## config.mk

```make
export PLATFORM = asap7
export DESIGN_NAME = seq_alu_flat
export DESIGN_NICKNAME = d
export VERILOG_FILES = /design/src/rtl/seq_alu_if.sv /design/src/rtl/seq_alu.sv /design/src/flat_wrapper.sv
export SDC_FILE = /design/constraint.sdc
export NUM_CORES = 1
export LEC_CHECK = 0
export ABC_AREA = 1
export BUFFER_PORTS_ARGS = -buffer_cell BUFx4_ASAP7_75t_R
export CAP_MARGIN = 20
export CORE_AREA = 0.8 0.8 10.4 10.6
export CORNER = WC
export DETAILED_ROUTE_END_ITERATION = 7
export DIE_AREA = 0 0 11.2 11.4
export GPL_ROUTABILITY_DRIVEN = 0
export GPL_TIMING_DRIVEN = 0
export PLACE_DENSITY = 0.84
export SKIP_LAST_GASP = 1
export SYNTH_ARGS = -nofsm -noshare
export SYNTH_HDL_FRONTEND = slang
export SYNTH_SLANG_ARGS = --single-unit
```

## constraint.sdc

```tcl
# times in ps, capacitances in fF
create_clock -name clk -period 1620 [get_ports clk]
set_input_delay 243 -clock clk [delete_from_list [all_inputs] [get_ports clk]]
set_output_delay 243 -clock clk [all_outputs]
set_load 1 [all_outputs]
```

## src/rtl/seq_alu_if.sv

```systemverilog
// Operand/result handshake bundle for seq_alu: an input valid/ready channel and an output valid/ready channel.
interface seq_alu_if #(
    parameter int WIDTH = 6
);
    logic               in_valid;
    logic               in_ready;
    logic [WIDTH-1:0]   a;
    logic [WIDTH-1:0]   b;
    logic [2:0]         op;
    logic               out_valid;
    logic               out_ready;
    logic [2*WIDTH-1:0] result;
    logic               carry;
    logic               ovf;
    logic               zero;
    logic               err;

    modport master (
        output in_valid, a, b, op, out_ready,
        input  in_ready, out_valid, result, carry, ovf, zero, err
    );

    modport slave (
        input  in_valid, a, b, op, out_ready,
        output in_ready, out_valid, result, carry, ovf, zero, err
    );
endinterface

```

## src/rtl/seq_alu.sv

```systemverilog
// Sequential ALU: single-cycle add/sub/logic ops and a WIDTH-step shift-add multiply.
// The result and flags are held until the consumer takes them.
//   state | meaning
//   IDLE  | ready to accept a new operation
//   MUL   | one shift-add step per cycle, WIDTH steps in total
//   DONE  | result valid, held until out_ready
module seq_alu #(
    parameter int WIDTH = 6,
    parameter int CNT_W = 3
) (
    input logic    clk,
    input logic    rst_n,
    seq_alu_if.slave bus
);
    typedef enum logic [1:0] {IDLE, MUL, DONE} state_t;

    localparam logic [2:0] OP_ADD = 3'b000;
    localparam logic [2:0] OP_SUB = 3'b001;
    localparam logic [2:0] OP_MUL = 3'b010;
    localparam logic [2:0] OP_AND = 3'b011;
    localparam logic [2:0] OP_OR  = 3'b100;
    localparam logic [2:0] OP_XOR = 3'b101;
    localparam logic [CNT_W-1:0] LAST_STEP = CNT_W'(WIDTH - 1);

    state_t               state_q, state_d;
    logic [CNT_W-1:0]     cnt_q, cnt_d;
    logic [2*WIDTH-1:0]   acc_q, acc_d;
    logic [2*WIDTH-1:0]   mcand_q, mcand_d;
    logic [WIDTH-1:0]     mplr_q, mplr_d;
    logic [2*WIDTH-1:0]   result_q, result_d;
    logic                 carry_q, carry_d;
    logic                 ovf_q, ovf_d;
    logic                 zero_q, zero_d;
    logic                 err_q, err_d;

    logic [WIDTH:0]       sum_w;
    logic [WIDTH:0]       diff_w;
    logic [2*WIDTH-1:0]   acc_step;

    assign sum_w    = {1'b0, bus.a} + {1'b0, bus.b};
    assign diff_w   = {1'b0, bus.a} - {1'b0, bus.b};
    assign acc_step = acc_q + (mplr_q[0] ? mcand_q : '0);

    always_ff @(posedge clk or negedge rst_n) begin
        if (!rst_n) begin
            state_q  <= IDLE;
            cnt_q    <= '0;
            acc_q    <= '0;
            mcand_q  <= '0;
            mplr_q   <= '0;
            result_q <= '0;
            carry_q  <= 1'b0;
            ovf_q    <= 1'b0;
            zero_q   <= 1'b1;
            err_q    <= 1'b0;
        end else begin
            state_q  <= state_d;
            cnt_q    <= cnt_d;
            acc_q    <= acc_d;
            mcand_q  <= mcand_d;
            mplr_q   <= mplr_d;
            result_q <= result_d;
            carry_q  <= carry_d;
            ovf_q    <= ovf_d;
            zero_q   <= zero_d;
            err_q    <= err_d;
        end
    end

    always_comb begin
        state_d  = state_q;
        cnt_d    = cnt_q;
        acc_d    = acc_q;
        mcand_d  = mcand_q;
        mplr_d   = mplr_q;
        result_d = result_q;
        carry_d  = carry_q;
        ovf_d    = ovf_q;
        zero_d   = zero_q;
        err_d    = err_q;

        case (state_q)
            IDLE: begin
                if (bus.in_valid) begin
                    if (bus.op == OP_MUL) begin
                        state_d = MUL;
                        cnt_d   = '0;
                        acc_d   = '0;
                        mcand_d = {{WIDTH{1'b0}}, bus.a};
                        mplr_d  = bus.b;
                    end else begin
                        state_d  = DONE;
                        carry_d  = 1'b0;
                        ovf_d    = 1'b0;
                        err_d    = 1'b0;
                        result_d = '0;
                        case (bus.op)
                            OP_ADD: begin
                                result_d = {{WIDTH{1'b0}}, sum_w[WIDTH-1:0]};
                                carry_d  = sum_w[WIDTH];
                                ovf_d    = (bus.a[WIDTH-1] == bus.b[WIDTH-1]) &&
                                           (sum_w[WIDTH-1] != bus.a[WIDTH-1]);
                            end
                            OP_SUB: begin
                                result_d = {{WIDTH{1'b0}}, diff_w[WIDTH-1:0]};
                                carry_d  = diff_w[WIDTH];
                                ovf_d    = (bus.a[WIDTH-1] != bus.b[WIDTH-1]) &&
                                           (diff_w[WIDTH-1] != bus.a[WIDTH-1]);
                            end
                            OP_AND:  result_d = {{WIDTH{1'b0}}, bus.a & bus.b};
                            OP_OR:   result_d = {{WIDTH{1'b0}}, bus.a | bus.b};
                            OP_XOR:  result_d = {{WIDTH{1'b0}}, bus.a ^ bus.b};
                            default: err_d    = 1'b1;
                        endcase
                        zero_d = (result_d == '0);
                    end
                end
            end
            MUL: begin
                acc_d   = acc_step;
                mcand_d = mcand_q << 1;
                mplr_d  = mplr_q >> 1;
                cnt_d   = cnt_q + 1'b1;
                // the final step's sum goes straight into the result register
                if (cnt_q == LAST_STEP) begin
                    state_d  = DONE;
                    result_d = acc_step;
                    carry_d  = 1'b0;
                    ovf_d    = 1'b0;
                    err_d    = 1'b0;
                    zero_d   = (acc_step == '0);
                end
            end
            DONE: begin
                if (bus.out_ready) state_d = IDLE;
            end
            default: state_d = IDLE;
        endcase
    end

    assign bus.in_ready  = (state_q == IDLE);
    assign bus.out_valid = (state_q == DONE);
    assign bus.result    = result_q;
    assign bus.carry     = carry_q;
    assign bus.ovf       = ovf_q;
    assign bus.zero      = zero_q;
    assign bus.err       = err_q;
endmodule

```

## src/flat_wrapper.sv

```systemverilog
// flat-port wrapper written by rule: the top's interface ports become plain ports
module seq_alu_flat 
#(
    parameter int WIDTH = 6,
    parameter int CNT_W = 3
)
  (clk, rst_n, bus_in_valid, bus_a, bus_b, bus_op, bus_out_ready, bus_in_ready, bus_out_valid, bus_result, bus_carry, bus_ovf, bus_zero, bus_err);
  seq_alu_if #(.WIDTH(WIDTH)) bus_i ();
  input logic clk;
  input logic rst_n;
  input wire logic [$bits(bus_i.in_valid)-1:0] bus_in_valid;
  input wire logic [$bits(bus_i.a)-1:0] bus_a;
  input wire logic [$bits(bus_i.b)-1:0] bus_b;
  input wire logic [$bits(bus_i.op)-1:0] bus_op;
  input wire logic [$bits(bus_i.out_ready)-1:0] bus_out_ready;
  output wire logic [$bits(bus_i.in_ready)-1:0] bus_in_ready;
  output wire logic [$bits(bus_i.out_valid)-1:0] bus_out_valid;
  output wire logic [$bits(bus_i.result)-1:0] bus_result;
  output wire logic [$bits(bus_i.carry)-1:0] bus_carry;
  output wire logic [$bits(bus_i.ovf)-1:0] bus_ovf;
  output wire logic [$bits(bus_i.zero)-1:0] bus_zero;
  output wire logic [$bits(bus_i.err)-1:0] bus_err;
  assign bus_i.in_valid = bus_in_valid;
  assign bus_i.a = bus_a;
  assign bus_i.b = bus_b;
  assign bus_i.op = bus_op;
  assign bus_i.out_ready = bus_out_ready;
  assign bus_in_ready = bus_i.in_ready;
  assign bus_out_valid = bus_i.out_valid;
  assign bus_result = bus_i.result;
  assign bus_carry = bus_i.carry;
  assign bus_ovf = bus_i.ovf;
  assign bus_zero = bus_i.zero;
  assign bus_err = bus_i.err;
  seq_alu #(.WIDTH(WIDTH), .CNT_W(CNT_W)) u_core (.clk(clk), .rst_n(rst_n), .bus(bus_i));
endmodule
```

==> results.yml <==
worst_setup_path:
  end_kind: "flip-flop"
  worstSetupPathType: "input pin to flip-flop"
  path_cells: "BUFx4 > XNOR2x2 > NAND2x1 > OAI21x1 > AO21x1 > OA211x2 > AO21x1 > FAx1 > FAx1 > AO32x1 > OR3x1 > NOR2x1 > AND2x2 > AOI21x1 > AOI21x1"
  cp-start-kind: "input pin"
  required_ps: 1686
  cp_top_family: "compound AO/OA/AOI/OAI gates"
  arrival_ps: 884
  cpMaxStageDelayCell: "FAx1"
  cp_max_fo: 7
  cp_num_buf_inv: 1
  reg2reg_depth: 15
  crit_cells: 15
  slowest_delay_ps: 86
floorplanning:
  die_h_um: 11.4
  io_pins: 37
  initial_core_util_pct: 61.8
  core_area_um2: 92.9
  rows: 36
  dieArea_um2: 128
  fp.dieW_um: 11.2
timing:
  fmax_mhz: 1220
  fin_crit_ps: 818
  post-route-worst-setup-slack_ps: 802
  maxSlewViolCount: 0
  finalCritPeriodShare_pct: 50.5
  setup_tns_ps: 0
  final.setup_skew_ps: 12.8
  max_slew_margin_pct: 40.2
  report.final.hold_viol_count: 0
  tightest_slew_ps: 191
  rsz0062_at_grt: "no"
  finalSetupViolCount: 0
  hold_ws_ps: 80.3
routing:
  post_drt_wl_per_cell_um: 1.79
  wl_m4_um: 129
  totalWireLength_mm: 1.11
  drt_iter0_drc: 95
  wl_m2_um: 381
  route.detailed.drc: 0
  dr.pass1.iters: 5
  viasPerCell: 6.80
  top_layer: "M5"
  wl_m3_um: 585
  dr_total_vias: 4242
  final_antenna_net_count: 0
grt:
  grt_first_pass_wirelength_mm: 1.84
  grt.total_usage_pct: 11.1
  grt_overflow_total: 0
  grt_max_degree: 52
  first_global_vias: 3959
yosys:
  synthFlopType: "DFFASRHQNx1"
  async_reset_ff_share_pct: 100
  syn_area_per_cell_um2: 0.125
  post_synth_most_frequent_cells: "INVx1, NOR2x1, DFFASRHQNx1"
  yosysTopAreaCellShare_pct: 33.6
  synth_area_leaders: "DFFASRHQNx1, NOR2x1, INVx1, NAND2x1, AO32x1"
  syn_area_um2: 57.5
  ys_ff_latch: 51
  synth.most_common_cell: "INVx1"
  syn_inst: 458
  seq_area_frac_synth_pct: 33.6
  ys_types: 37
  synth_area_leader_cell: "DFFASRHQNx1"
  synth-warning-count: 1
clocking:
  tritoncts: "done"
  clk_latency_ps: 94
  cts_hold_buf: 0
  cts_buffer_depth: 2
  clkSlewWorstSetupHoldPaths_ps: 87
  numCtsBuffers: 5
  cts.htree.levels: 2
  cts_setup_buffers: 0
  ctsResizeCount: 0
  cts_root_buffer: "BUFx2"
  cts.sinks: 51
power_and_ir_drop:
  vdd_drop_max_uv: 830
  power_leakage_nw: 674
  power.density_mw_per_mm2: 2240
layout:
  nNetsFinal: 577
  syn2layout_area_growth_pct: 15.5
  drive_above_1_share_pct: 25.4
  diodes: 0
status:
  status: "complete, no violations"
placed_design:
  dp_hpwl_um: 893
  io_buffers: 36
  post-place-ws_ps: 711
min_path:
  hold_depth: 1
  hold_class: "flip-flop to flip-flop"
flow_run:
  cap_viol_max_count: 0
layout by cell type, fill, tap and decap left out, types with 7 or more instances in the layout:
| cell | Yosys | routed |
|---|---|---|
| XOR2x2 | 13 | 13 |
| AND2x2 | 15 | 15 |
| AO221x1 | 9 | 9 |
| INVx1 | 88 | 88 |
| AND3x1 | 7 | 7 |
| AO32x1 | 20 | 20 |
| FAx1 | 7 | 7 |
| OR3x1 | 7 | 7 |
| NAND2x1 | 36 | 36 |
| AO21x1 | 24 | 24 |
| AOI21x1 | 18 | 18 |
| TIEHIx1 | 1 | 51 |
| BUFx4 | 0 | 36 |
| OAI21x1 | 19 | 19 |
| BUFx2 | 20 | 25 |
| DFFASRHQNx1 | 51 | 51 |
| NOR2x1 | 57 | 57 |
| OA21x2 | 14 | 14 |
layer usage:
layer	global-route usage (%)	up-vias
M1	-	1598
M2	26.3	2328
M3	23.6	288
M4	2.13	28
M5	1.94	0
M6	0	0
M7	0	-
registers in the layout (all words and copies together), names as in the netlist:
register	count
u_core.acc_q	12
u_core.bus.result	12
u_core.mcand_q	12
u_core.mplr_q	6
u_core.cnt_q	3
u_core.state_q	2
u_core.bus.carry	1
u_core.bus.err	1
u_core.bus.ovf	1
u_core.bus.zero	1
through the flow:
step	total power, mW	instance area [um2]	cells	utilization (%)
2_1_floorplan	0.118	59.6	508	-
5_1_grt	0.154	66.3	624	71.4
4_1_cts	0.149	66.3	624	71.4
3_5_place_dp	0.134	65.4	616	70.4
6_report	0.148	66.3	624	71.4
3_3_place_gp	0.133	65.4	616	70.4
kinds of logic after synthesis:
group,share of synthesized area (%)
adders and majority gates,2.49
buffers and inverters,10.8
DFF,33.6
and+or+nand+nor,24.5
AOI/OAI and AO/OA,24.0
xor gates and xnor gates,4.49
other,0.0761
path summary, 6_finish.rpt:
path                                 startpoint                    to  slack, ps
setup / recovery                       bus_b[1]       u_core.bus.zero        802
hold / removal             u_core.bus.result[4]  u_core.bus.result[4]         80
max in group asynchronous                 rst_n       u_core.bus.zero       1344
hold reg to reg            u_core.bus.result[4]  u_core.bus.result[4]         80
setup reg to reg               u_core.mplr_q[0]       u_core.bus.zero       1015
min in group asynchronous                 rst_n  u_core.bus.result[6]        170
cell type report:
cell class                 count  area, um2
tap                           72       2.10
clock buffer                   5      0.365
inverter                      93       4.14
timing repair buffer          36       3.67
multi-input combinational    290       31.9
tie                           51       2.23
fill                         507       26.6
buffer                        23       2.07
clock inverter                 3      0.554
sequential                    51       19.3
report_power, final:
group / internal (mW) / switching, mW / total, mW / leakage (nW)
sequential: 0.0404 / 0.00942 / 0.0500 / 108
clock: 0.00377 / 0.0108 / 0.0146 / 10.6
combinational: 0.0385 / 0.0448 / 0.0838 / 555
total: 0.0827 / 0.0651 / 0.148 / 674
Note: power is estimated with default switching activity, not from simulation.
